===== config.mk =====
export PLATFORM = asap7
export DESIGN_NAME = cms_trace_rx
export DESIGN_NICKNAME = d
export VERILOG_FILES = /design/src/rtl/cms_pkg.sv /design/src/rtl/cms_rx_fifo.sv /design/src/rtl/cms_trace_rx.sv
export SDC_FILE = /design/constraint.sdc
export NUM_CORES = 1
export LEC_CHECK = 0
export ABC_AREA = 0
export BUFFER_PORTS_ARGS = -buffer_cell BUFx2_ASAP7_75t_R
export CAP_MARGIN = 20
export CORE_UTILIZATION = 37
export CORNER = TC
export CTS_BUF_LIST = BUFx8_ASAP7_75t_R
export DETAILED_ROUTE_END_ITERATION = 8
export GPL_TIMING_DRIVEN = 0
export SYNTH_ARGS = -nofsm -noshare
export SYNTH_HDL_FRONTEND = slang
export SYNTH_SLANG_ARGS = --single-unit

===== constraint.sdc =====
# times in ps, capacitances in fF
create_clock -name clk -period 830 [get_ports clk]
set_input_delay 41.5 -clock clk [delete_from_list [all_inputs] [get_ports clk]]
set_output_delay 41.5 -clock clk [all_outputs]
set_load 2 [all_outputs]

===== src/rtl/cms_pkg.sv =====
// cms_pkg: shared field offsets, framing state and packet type for the CMS trace receiver.
package cms_pkg;
   localparam int PC_LSB    = 32;
   localparam int INSTR_MSB = 31;

   typedef enum logic [1:0] {IDLE, FRAME, RESYNC} rx_state_t;

   typedef struct packed {
      logic [63:0] pc;
      logic [31:0] instr;
      logic        last;
   } trace_pkt_t;
endpackage


===== src/rtl/cms_rx_fifo.sv =====
// cms_rx_fifo: synchronous FIFO with wrap-bit pointers; head entry is read combinationally.
module cms_rx_fifo #(
   parameter int WIDTH = 97,
   parameter int DEPTH = 8
) (
   input  logic             clk,
   input  logic             rst_n,
   input  logic             push,
   input  logic [WIDTH-1:0] din,
   input  logic             pop,
   output logic [WIDTH-1:0] dout,
   output logic             full,
   output logic             empty
);
   localparam int AW = $clog2(DEPTH);

   logic [AW:0]      wptr_q, wptr_d, rptr_q, rptr_d;
   logic [WIDTH-1:0] mem_q [DEPTH];
   logic             do_push, do_pop;

   always_comb begin
      full    = (wptr_q[AW] != rptr_q[AW]) && (wptr_q[AW-1:0] == rptr_q[AW-1:0]);
      empty   = wptr_q == rptr_q;
      do_push = push && !full;
      do_pop  = pop && !empty;
      wptr_d  = wptr_q + {{AW{1'b0}}, do_push};
      rptr_d  = rptr_q + {{AW{1'b0}}, do_pop};
      dout    = empty ? '0 : mem_q[rptr_q[AW-1:0]];
   end

   always_ff @(posedge clk or negedge rst_n) begin
      if (!rst_n) begin
         wptr_q <= '0;
         rptr_q <= '0;
      end else begin
         wptr_q <= wptr_d;
         rptr_q <= rptr_d;
      end
   end

   // Storage needs no reset: empty gates the head output.
   always_ff @(posedge clk) begin
      if (do_push) mem_q[wptr_q[AW-1:0]] <= din;
   end
endmodule


===== src/rtl/cms_trace_rx.sv =====
// cms_trace_rx: AXI-Stream trace receiver with FIFO, pc/instr pop port and tlast framing check.
// Define CMS_RX_ALWAYS_READY_EN to keep tready high, drop beats when full and expose drop_count.
module cms_trace_rx
   import cms_pkg::*;
#(
   parameter int XLEN           = 64,
   parameter int AXI_DATA_WIDTH = XLEN + 32,
   parameter int FIFO_DEPTH     = 8
) (
   input  logic                      clk,
   input  logic                      rst_n,
   input  logic                      S_AXIS_tvalid,
   output logic                      S_AXIS_tready,
   input  logic [AXI_DATA_WIDTH-1:0] S_AXIS_tdata,
   input  logic                      S_AXIS_tlast,
   input  logic [31:0]               tlast_interval,
   output logic                      pkt_valid,
   input  logic                      pkt_ready,
   output logic [XLEN-1:0]           pkt_pc,
   output logic [31:0]               pkt_instr,
   output logic                      pkt_last,
   output logic [31:0]               frame_count,
   output logic                      err_early,
   output logic                      err_late,
`ifdef CMS_RX_ALWAYS_READY_EN
   output logic [31:0]               drop_count,
`endif
   input  logic                      clear_errors
);
   localparam int W = AXI_DATA_WIDTH + 1;

   logic          full, empty, rdy_q, beat, push;
   logic [W-1:0]  head;
   rx_state_t     state_q, state_d;
   logic [31:0]   cnt_q, cnt_d, nxt, fc_q, fc_d;
   logic          ee_q, ee_d, el_q, el_d;

   assign beat = S_AXIS_tvalid && S_AXIS_tready;

`ifdef CMS_RX_ALWAYS_READY_EN
   logic [31:0] drop_q, drop_d;
   assign S_AXIS_tready = rdy_q;
   assign push          = beat && !full;
   assign drop_d        = (beat && full && !(&drop_q)) ? drop_q + 32'd1 : drop_q;
   assign drop_count    = drop_q;
`else
   assign S_AXIS_tready = rdy_q && !full;
   assign push          = beat;
`endif

   cms_rx_fifo #(.WIDTH(W), .DEPTH(FIFO_DEPTH)) u_fifo (
      .clk   (clk),
      .rst_n (rst_n),
      .push  (push),
      .din   ({S_AXIS_tlast, S_AXIS_tdata}),
      .pop   (pkt_ready),
      .dout  (head),
      .full  (full),
      .empty (empty)
   );

   assign pkt_valid   = !empty;
   assign pkt_pc      = head[PC_LSB +: XLEN];
   assign pkt_instr   = head[INSTR_MSB:0];
   assign pkt_last    = head[W-1];
   assign frame_count = fc_q;
   assign err_early   = ee_q;
   assign err_late    = el_q;

   // nxt is the position of the current beat within its frame.
   always_comb begin
      state_d = state_q;
      cnt_d   = cnt_q;
      fc_d    = fc_q;
      ee_d    = ee_q && !clear_errors;
      el_d    = el_q && !clear_errors;
      nxt     = (state_q == IDLE) ? 32'd1 : (&cnt_q ? cnt_q : cnt_q + 32'd1);
      if (beat) begin
         if (tlast_interval == 32'd0) begin
            state_d = IDLE;
            cnt_d   = '0;
            fc_d    = fc_q + {31'd0, S_AXIS_tlast};
         end else if (state_q == RESYNC) begin
            state_d = S_AXIS_tlast ? IDLE : RESYNC;
            cnt_d   = S_AXIS_tlast ? '0 : cnt_q;
         end else if (S_AXIS_tlast) begin
            state_d = IDLE;
            cnt_d   = '0;
            if (nxt == tlast_interval) fc_d = fc_q + 32'd1;
            else if (nxt < tlast_interval) ee_d = 1'b1;
            else el_d = 1'b1;
         end else begin
            state_d = (nxt >= tlast_interval) ? RESYNC : FRAME;
            cnt_d   = nxt;
            el_d    = el_d || (nxt >= tlast_interval);
         end
      end
   end

   always_ff @(posedge clk or negedge rst_n) begin
      if (!rst_n) begin
         rdy_q   <= 1'b0;
         state_q <= IDLE;
         cnt_q   <= '0;
         fc_q    <= '0;
         ee_q    <= 1'b0;
         el_q    <= 1'b0;
`ifdef CMS_RX_ALWAYS_READY_EN
         drop_q  <= '0;
`endif
      end else begin
         rdy_q   <= 1'b1;
         state_q <= state_d;
         cnt_q   <= cnt_d;
         fc_q    <= fc_d;
         ee_q    <= ee_d;
         el_q    <= el_d;
`ifdef CMS_RX_ALWAYS_READY_EN
         drop_q  <= drop_d;
`endif
      end
   end
endmodule


# Word-level counts from Yosys, hierarchy flattened
# Memories as Yosys holds them, arrays and structs flattened.
# Index checks and enable logic that the tools add are counted.
[totals]
mem_bits_rw = 776
out_inout_bits = 133
inputBits = 134
reg_bits = 77
elab_cells = 71
mem_count = 1
[op_classes]
mux = 30
magnitude_cmp = 2
eq_ne = 7
add_sub_neg = 5
reduce_logical = 18
[mem_list]
columns = ["memory", "depth", "word_bits", "rd", "rd_clocked_by_memory_dff", "wr", "line", "rtl"]
rows = [
  ["u_fifo.mem_q", 8, 97, 1, 0, 1, "cms_rx_fifo.sv:18", "logic [WIDTH-1:0] mem_q [DEPTH];"],
]
[ops]
columns = ["operator", "n"]
rows = [
  ["$mux 32", 10],
  ["$mux 97", 1],
  ["$add 32x1->32 const B", 2],
  ["$add 32x1->32", 1],
  ["$eq 32x32->1", 1],
  ["$ge 32x32->1", 1],
  ["$logic_not 32->1", 1],
  ["$lt 32x32->1", 1],
  ["$reduce_and 32->1", 1],
  ["$mux 1", 14],
  ["$mux 2", 5],
  ["$add 4x1->4", 2],
  ["$logic_and 1x1->1", 7],
  ["$eq 4x4->1", 1],
  ["$reduce_and 4->1", 1],
  ["$reduce_bool 2->1", 2],
  ["$eq 3x3->1", 1],
  ["$logic_not 1->1", 3],
  ["$ne 3x3->1 const B", 1],
  ["$eq 2x2->1 const B", 1],
  ["$logic_not 2->1", 1],
  ["$ne 2x2->1 const B", 1],
  ["$reduce_and 2->1", 1],
  ["$logic_or 1x1->1", 1],
  ["$ne 1x1->1", 1],
]

# Longest topological paths before layout
# Gate-level depths: netlist of run 1.
[logic_depth]
word_depth = 10
mapped_depth = 16
mapped_depth_nobuf = 11

# By module
# Synthesis of run 1 repeated with hierarchy kept, for this count alone.
[unflattened]
cells_unflattened = 4617
area_unflattened_um2 = 620.554
[by_module_without_submodules]
columns = ["module", "instances", "seq_area_each_um2", "cells_each", "area_per_inst_um2"]
rows = [
  ["cms_rx_fifo", 1, 229.314, 3951, 533.234],
  ["cms_trace_rx", 1, 26.157, 666, 87.320],
]

# Worst setup path before layout of run 1
# Ideal clock, no wire load.
[synth_path]
path_type = "reg-to-reg"
startpoint = "register cnt_q[5]"
endpoint = "register fc_q[26] (netlist: frame_count[26])"
required_time_ps = 803.5
arrival_time_ps = 584.0
path_slack_ps = 219.6
stages_incl_launch_ff = 14
path_buffers = 2
path_cell_list = "DFFASRHQNx1 OR4x1 OR2x6 OR5x1 BUFx3 OR3x1 NAND3x1 XNOR2x2 OR5x1 OR5x1 OA33x2 BUFx6f OR5x1 XNOR2x1"
[synth_via]
elab_chain_len = 6
[synth_rtl]
columns = ["item", "line", "rtl"]
rows = [
  ["start, declared", "cms_trace_rx.sv:35", "logic [31:0] cnt_q, cnt_d, nxt, fc_q, fc_d;"],
  ["start signal, assigned", "cms_trace_rx.sv:114", "cnt_q <= cnt_d;"],
  ["$add 32x1->32 or $reduce_and 32->1 (tied branches)", "cms_trace_rx.sv:77", "nxt = (state_q == IDLE) ? 32'd1 : (&cnt_q ? cnt_q : cnt_q + 32'd1);"],
  ["$mux 32 * (2 in series)", "cms_trace_rx.sv:77", ""],
  ["$eq 32x32->1 *", "cms_trace_rx.sv:89", "if (nxt == tlast_interval) fc_d = fc_q + 32'd1;"],
  ["$reduce_bool 2->1 (no source line) *", "-", ""],
  ["$reduce_and 4->1 (no source line) *", "-", ""],
  ["end signal, assigned", "cms_trace_rx.sv:105", "fc_q <= '0;"],
  ["end signal, assigned", "cms_trace_rx.sv:115", "fc_q <= fc_d;"],
  ["end, declared", "cms_trace_rx.sv:35", ""],
]
# Mark *: on every way between the ends. The rest lies on a longest branch, timed or not.
# A chain may end at the register's enable or synchronous reset.

# Worst setup path after layout of run 1
[layout_path]
startpoint = "register cnt_q[5]"
endpoint = "register fc_q[18] (netlist: frame_count[18])"
# The elaborated chain is that of the path after synthesis.

==> results.yml, run 1 <==
pwr:
  cellPowerDensity_nw_per_um2: 10500
  pwr-share-clk: 0.139
  power_leakage_nw: 546
  pwr-share-comb: 0.478
  power.net_switching_w: 0.00254
  netSwitchingFraction: 0.353
  share_seq_of_total_power: 0.383
  p_total_w: 0.00721
  cell_internal_pwr_w: 0.00467
  power.ir.vdd_worst_mv: 2.65
worst_setup_path:
  timing.reg2reg.worst_path_depth: 13
  critical_path.startpoint: "cnt_q[5]$_DFFE_PN0P_"
  critical_path_required_ps: 913
  rr_endpoint: "frame_count[18]$_DFFE_PN0P_"
  r2r_start: "cnt_q[5]$_DFFE_PN0P_"
  cp-start-kind: "register"
  kind_of_end_point_of_the_critical_path: "register"
  crit_fanout: 10
  setup.worst_path.class: "reg2reg"
  timing.critical_path.arrival_ps: 754
  register_to_register_path_setup_slack_ps: 159
  cp-endpoint: "frame_count[18]$_DFFE_PN0P_"
die:
  placeableCoreArea_um2: 1610
  placementRows: 148
  io_pins: 267
  start_util: 0.374
  fp.dieW_um: 42.3
  die_area_um2: 1790
  die-height_um: 42.3
grt:
  grt.overflow.total: 0
  number_of_global_route_vias_before_repair: 41459
  grt_first_pass_wirelength_um: 24100
  grt_util_all_layers: 0.108
  grt_max_degree: 35
cells_and_area:
  area_delta_synth_final_pct: 14.7
  finalNonFillerCells: 6126
  num-nets-final: 5806
  utilization: 0.429
  antenna-diode-count: 0
  drive_above_1_share: 0.301
routing:
  remaining_drc_errors: 0
  wl_per_cell_um: 2.68
  initial_drt_markers: 1037
  postRouteWirelength_um: 16400
  m4WireLength_um: 1480
  dr.max_layer_used: "M5"
  detailroute.via_count: 46022
  m2_length_um: 6760
  detailedRoute.firstPassIterationCount: 7
  detailroute.wirelength.m3_um: 7710
  detail-route-antenna-nets: 0
  viasPerCell: 7.51
synth:
  ys_seq_elements: 853
  ys_seq_area_frac: 0.425
  synth.distinct_cells: 42
  syn_avg_cell_area_um2: 0.124
  synth.cell_area_um2: 601
  synth-warning-count: 1
  post_synth_inst_count: 4834
timing:
  finalWorstPathRequiredPeriod_ps: 671
  period_share: 0.808
  whs_ps: 12.1
  rsz0062_at_grt: "no"
  finalSetupViolCount: 0
  setup_tns_ps: 0
  worst_slew_margin_rel: 0.465
  timing.clock.skew_ps: 9.06
  count_of_final_max_slew_check_failures: 0
  timing_hold_violations_final: 0
  tightest_slew_ps: 171
  achievable-frequency_ghz: 1.49
clock_tree:
  clock-root-buffer: "BUFx8"
  clock_tree_sinks: 853
  worstSkewPairLatency_ps: 104
  cts.clk_slew.worst_paths_ps: 15
  cts-resized-gates: 0
  clock_buffer_count_from_cts: 106
  cts.htree.levels: 3
  max-clock-path-buffers: 3
  tritoncts_clock_tree: "done"
placed_design:
  dpl.hpwl_um: 11500
  gpl.final_weighted_congestion: 0.572
  dpl.cell_count: 5548
  io_buffers: 264
worst_hold_path:
  timing.hold.worst.class: "in2reg"
outcome:
  outcome: "complete, no violations"
flow_run:
  max_cap_viol_count: 0
-- area by class of cell --
cell class                 count  area, µm²
fill                        8484        918
multi-input combinational   3129        297
sequential                   853        255
timing repair buffer         653       48.1
buffer                       375       27.7
clock buffer                 129       22.6
inverter                     476       20.8
tap                          371       10.8
clock inverter                62       3.70
tie                           78       3.41
-- logic make-up after synthesis --
kind of cell | share of synthesized area
other cells | 0.0000728
flops | 0.425
fa+ha+maj | 0.000655
compound gates | 0.223
simple gates | 0.254
buf+inv | 0.0807
xor+xnor | 0.0160
-- flip-flops by register name, summed over array words and instances, names as in the netlist --
signal and flops:
u_fifo.wptr_q 4, err_late 1, cnt_q 32, u_fifo.rptr_q 4, rdy_q 1, err_early 1, frame_count 32, state_q 2
u_fifo.mem_q 776
-- power by group through the flow --
| stage | Clock, W | Combinational (W) | Sequential [W] |
|---|---|---|---|
| 2_1_floorplan | 0 | 0.00268 | 0.00276 |
| 3_3_place_gp | 0 | 0.00332 | 0.00280 |
| 3_5_place_dp | 0 | 0.00333 | 0.00280 |
| 4_1_cts | 0.00101 | 0.00345 | 0.00276 |
| 5_1_grt | 0.00106 | 0.00362 | 0.00280 |
| 6_report | 0.00100 | 0.00345 | 0.00276 |
-- Yosys cell counts, drive strengths merged --
| library cell | n | area, µm² |
|---|---|---|
| AO21 | 827 | 72.3 |
| NOR2 | 804 | 70.4 |
| DFFHQN | 776 | 226 |
| INV | 476 | 20.8 |
| NAND2 | 414 | 36.2 |
| OA211 | 399 | 46.5 |
| BUF | 375 | 27.7 |
| OR3 | 247 | 21.6 |
| AND3 | 117 | 10.2 |
| DFFASRHQN | 77 | 29.2 |
| XNOR2 | 56 | 9.11 |
| OR4 | 45 | 4.59 |
| OA21 | 35 | 3.57 |
| AND2 | 28 | 2.45 |
| OAI21 | 25 | 2.92 |
| OR2 | 23 | 2.10 |
| OR5 | 16 | 1.87 |
| AOI21 | 14 | 1.63 |
| AND4 | 12 | 1.22 |
| AO221 | 10 | 1.46 |
| AO32 | 10 | 1.17 |
| AOI22 | 6 | 0.875 |
| NOR3 | 6 | 0.962 |
| OAI22 | 6 | 0.875 |
| NAND3 | 4 | 0.642 |
| OA31 | 4 | 0.875 |
| AND5 | 3 | 0.350 |
| MAJ | 3 | 0.394 |
| OA22 | 3 | 0.437 |
| XOR2 | 3 | 0.481 |
| AOI211 | 2 | 0.350 |
| OA222 | 2 | 0.350 |
| OA33 | 2 | 0.292 |
| AO211 | 1 | 0.233 |
| AO22 | 1 | 0.131 |
| AO33 | 1 | 0.146 |
| TIEHI | 1 | 0.0437 |
-- placed cells by master, fill, tap and decap left out, types with 4 or more instances in the layout --
| cell | count |
|---|---|
| OA31x2 | 4 |
| AO32x1 | 10 |
| DFFASRHQNx1 | 77 |
| OA21x2 | 35 |
| AOI21x1 | 14 |
| BUFx3 | 8 |
| OAI21x1 | 25 |
| TIEHIx1 | 78 |
| AND3x1 | 117 |
| INVx1 | 515 |
| XNOR2x2 | 47 |
| OR5x1 | 16 |
| OR3x1 | 247 |
| INVx2 | 14 |
| AO221x1 | 10 |
| OR2x2 | 22 |
| NOR3x1 | 6 |
| OAI22x1 | 6 |
| NAND3x1 | 4 |
| OR4x1 | 45 |
| AND2x2 | 28 |
| AND4x1 | 12 |
| BUFx2 | 1015 |
| BUFx8 | 129 |
| AO21x1 | 827 |
| OA211x2 | 399 |
| NAND2x1 | 414 |
| DFFHQNx1 | 776 |
| AOI22x1 | 6 |
| XNOR2x1 | 9 |
| NOR2x1 | 803 |
| INVx3 | 5 |
-- routing by layer --
metal	global-route usage	up-vias
M6	0	0
M5	0.0235	0
M2	0.262	25490
M3	0.213	2505
M7	0	-
M1	-	17689
M4	0.0262	338
-- through the flow --
step | area [µm²] | worst slack [ps]
after CTS | 689 | 162
after global placement | 634 | 165
after detailed placement | 635 | 166
after global routing | 689 | 142
after floorplan | 604 | 220
final | 689 | 159
-- how the worst min path moves through the flow --
stage | startpoint | to | slack [ps] | cells after the start
2_1_floorplan | rst_n | cnt_q[0]$_DFFE_PN0P_ | 20 | 0
3_3_place_gp | err_late$_DFF_PN0_ | err_late$_DFF_PN0_ | 56 | 1
3_5_place_dp | rst_n | cnt_q[30]$_DFFE_PN0P_ | 49 | 1
4_1_cts | S_AXIS_tdata[28] | u_fifo.mem_q[7][28]$_DFFE_PP_ | 0.3 | 4
5_1_grt | S_AXIS_tdata[3] | u_fifo.mem_q[1][3]$_DFFE_PP_ | 1 | 4
6_report | S_AXIS_tdata[28] | u_fifo.mem_q[4][28]$_DFFE_PP_ | 12 | 4
-- worst max-delay path, stage by stage, from the launching register on --
cell and delay (ps):
DFFASRHQNx1 81, OR4x1 72, OR2x6 42, OR5x1 48, BUFx3 29, OR3x1 43, NAND3x1 32, XNOR2x2 41
OR5x1 43, OR5x1 56, OA33x2 55, BUFx3 38, OR3x1 36, XNOR2x2 30
-- timing repair --
item,in CTS,in global routing
hold endpoints to repair,826,0
setup buffers,0,0
hold buffers,387,0
Power figures use the tool's default switching activity.
==> inputs of run 2 (changes only) <==
clock period = 560 ps   (was 830 ps; I/O delays follow)
==> run 2 against run 1 <==
Effect of this change:
- total power rose by 49%
- largest power group unchanged
- the run now ends with setup timing unresolved
- sequential share of layout area fell by 0.64 points
- combinational power up 49%
==> results.yml, run 2 (synthesis results as in run 1) <==
routing:
  detailedRoute.firstPassIterationCount: 5
  viasPerCell: 7.42
  m4WireLength_um: 1580
  wl_per_cell_um: 2.62
  postRouteWirelength_um: 16400
  detail-route-antenna-nets: 0
  remaining_drc_errors: 0
  m2_length_um: 6660
  detailroute.wirelength.m3_um: 7760
  detailroute.via_count: 46458
  initial_drt_markers: 911
timing:
  tightest_slew_ps: 137
  achievable-frequency_ghz: 1.64
  worst_slew_margin_rel: 0.573
  period_share: 1.09
  timing.clock.skew_ps: 11.2
  finalSetupViolCount: 32
  worst_slack_ps: -50.3
  count_of_final_max_slew_check_failures: 0
  timing_hold_violations_final: 0
  rsz0062_at_grt: "yes"
  finalWorstPathRequiredPeriod_ps: 610
placed_design:
  io_buffers: 264
  dpl.hpwl_um: 11500
  placedInstanceArea_um2: 635
  gpl.final_weighted_congestion: 0.577
  dpl.cell_count: 5548
worst_setup_path:
  r2r_start: "cnt_q[0]$_DFFE_PN0P_"
  setup.worst_path.class: "reg2reg"
  cp-start-kind: "register"
  crit_cells: 15
  crit_fanout: 7
  kind_of_end_point_of_the_critical_path: "register"
  timing.critical_path.arrival_ps: 695
  cp_slowest_cell: "DFFASRHQNx1"
  critical_path.max_stage_delay_ps: 60
  critical_path_cell_by_cell: "BUFx6f > OR4x1 > BUFx6f > OR2x6 > OR5x1 > BUFx6f > OR3x1 > NAND3x1 > XNOR2x2 > OR5x1 > OR5x1 > OA33x2 > BUFx3 > OR5x1 > XNOR2x2"
  critical-path-top-cell-by-count: "OR5x1"
  timing.critical_path.max_delay_family: "simple AND/OR/NAND/NOR gates"
  rr_endpoint: "frame_count[6]$_DFFE_PN0P_"
  cp_num_buf_inv: 4
  critical_path_required_ps: 644
  timing.reg2reg.worst_path_depth: 15
  register_to_register_path_setup_slack_ps: -50
worst_hold_path:
  hp-start: "S_AXIS_tdata[85]"
  timing.hold.worst.class: "in2reg"
  hold-path-cell-count: 5
  worstHoldEndpoint: "u_fifo.mem_q[3][85]$_DFFE_PP_"
grt:
  number_of_global_route_vias_before_repair: 41854
  grt_first_pass_wirelength_um: 24100
  grt.overflow.total: 0
  grt_util_all_layers: 0.107
  grt_max_degree: 41
cells_and_area:
  nFillCells: 8455
  flip_flop_count_of_the_largest_register_all_copies_and_words_added: 776
  finalNonFillerCells: 6257
  num-nets-final: 5933
  final_common_cell: "BUFx2"
  drive_above_1_share: 0.319
  mostFrequentLayoutCells: "BUFx2, AO21x1, NOR2x1"
  area_delta_synth_final_pct: 16.7
  multi_input_gate_area_in_the_final_layout_um2: 297
  area.sequential_um2: 255
  antenna-diode-count: 0
  post-route-cell-area_um2: 701
  utilization: 0.436
clock_tree:
  clock-root-buffer: "BUFx8"
  tritoncts_clock_tree: "done"
  worstSkewPairLatency_ps: 106
  clock_tree_sinks: 853
  cts.clk_slew.worst_paths_ps: 16
  cts.htree.levels: 3
  clock_buffer_count_from_cts: 106
  max-clock-path-buffers: 3
flow_run:
  max_cap_viol_count: 0
pwr:
  power_leakage_nw: 566
  cellPowerDensity_nw_per_um2: 15300
  power.ir.vdd_worst_mv: 3.45
outcome:
  violations: "setup timing"
  outcome: "finished, violations left"
die:
  io_pins: 267
  start_util: 0.374
  placementRows: 148
  placeableCoreArea_um2: 1610
  die-height_um: 42.3
  fp.dieW_um: 42.3
  die_area_um2: 1790
==> run 2: cell types whose count changed in the layout (fill, tap and decap cells not counted), moves of 2 or more <==
cell,delta
INVx1,-7
OR4x2,+3
CKINVDCx10,+2
OR4x1,-3
BUFx3,+37
BUFx24,+2
CKINVDCx8,-2
BUFx6f,+13
BUFx16f,-2
BUFx2,+77
INVx3,+7
==> run 2: worst min-delay path, delay by kind of cell <==
family                 cells  cell delay, ps
AO/OA/AOI/OAI              1              24
buffers and inverters      4              76
==> run 2: how the worst max path moves through the flow <==
stage	from	endpoint	slack, ps
2_1_floorplan	cnt_q[0]$_DFFE_PN0P_	frame_count[29]$_DFFE_PN0P_	-47
3_3_place_gp	cnt_q[17]$_DFFE_PN0P_	frame_count[22]$_DFFE_PN0P_	-91
3_5_place_dp	cnt_q[17]$_DFFE_PN0P_	frame_count[29]$_DFFE_PN0P_	-95
4_1_cts	cnt_q[0]$_DFFE_PN0P_	frame_count[6]$_DFFE_PN0P_	-53
5_1_grt	cnt_q[0]$_DFFE_PN0P_	frame_count[6]$_DFFE_PN0P_	-63
6_report	cnt_q[0]$_DFFE_PN0P_	frame_count[6]$_DFFE_PN0P_	-50
==> run 2: report_power, final <==
part | internal [W] | switching (W) | leakage, nW
Combinational | 0.00273 | 0.00241 | 341
Sequential | 0.00340 | 0.000683 | 190
Clock | 0.000809 | 0.000700 | 34.5
Total | 0.00695 | 0.00379 | 566
==> run 2: repair_timing <==
action                     4_1_cts  5_1_grt
resized for setup               19        3
setup endpoints to repair       54       36
pin swaps                       23       11
hold buffers                   470        0
setup buffers                   32       14
hold endpoints to repair       871        0
==> run 2: through the flow <==
stage	setup TNS (ps)	power, W	setup WS, ps	hold WS, ps
floorplan	-1194	0.00807	-47.5	6.84
global placement	-2657	0.00906	-90.6	43.0
detailed placement	-2649	0.00908	-94.6	20.4
CTS	-1248	0.0107	-52.9	0.324
global route	-1640	0.0111	-63.1	2.47
finish	-1206	0.0107	-50.3	11.4
==> run 2: final cells by class <==
type,count,share of cell area
clock buffers,129,0.0322
flip-flops and latches,853,0.364
inverters,476,0.0297
tie cells,78,0.00486
clock inverters,66,0.00655
plain buffers,375,0.0403
repair buffers,780,0.0834
well taps,371,0.0154
multi-input cells,3129,0.423
==> run 2: per-layer routing <==
layer	track usage	up-vias	part of all wire
M3	0.215	2653	0.47
M4	0.0254	328	0.096
M6	0	0	0
M2	0.261	25530	0.41
M1	-	17947	-
M5	0.0213	0	0.025
M7	0	-	0
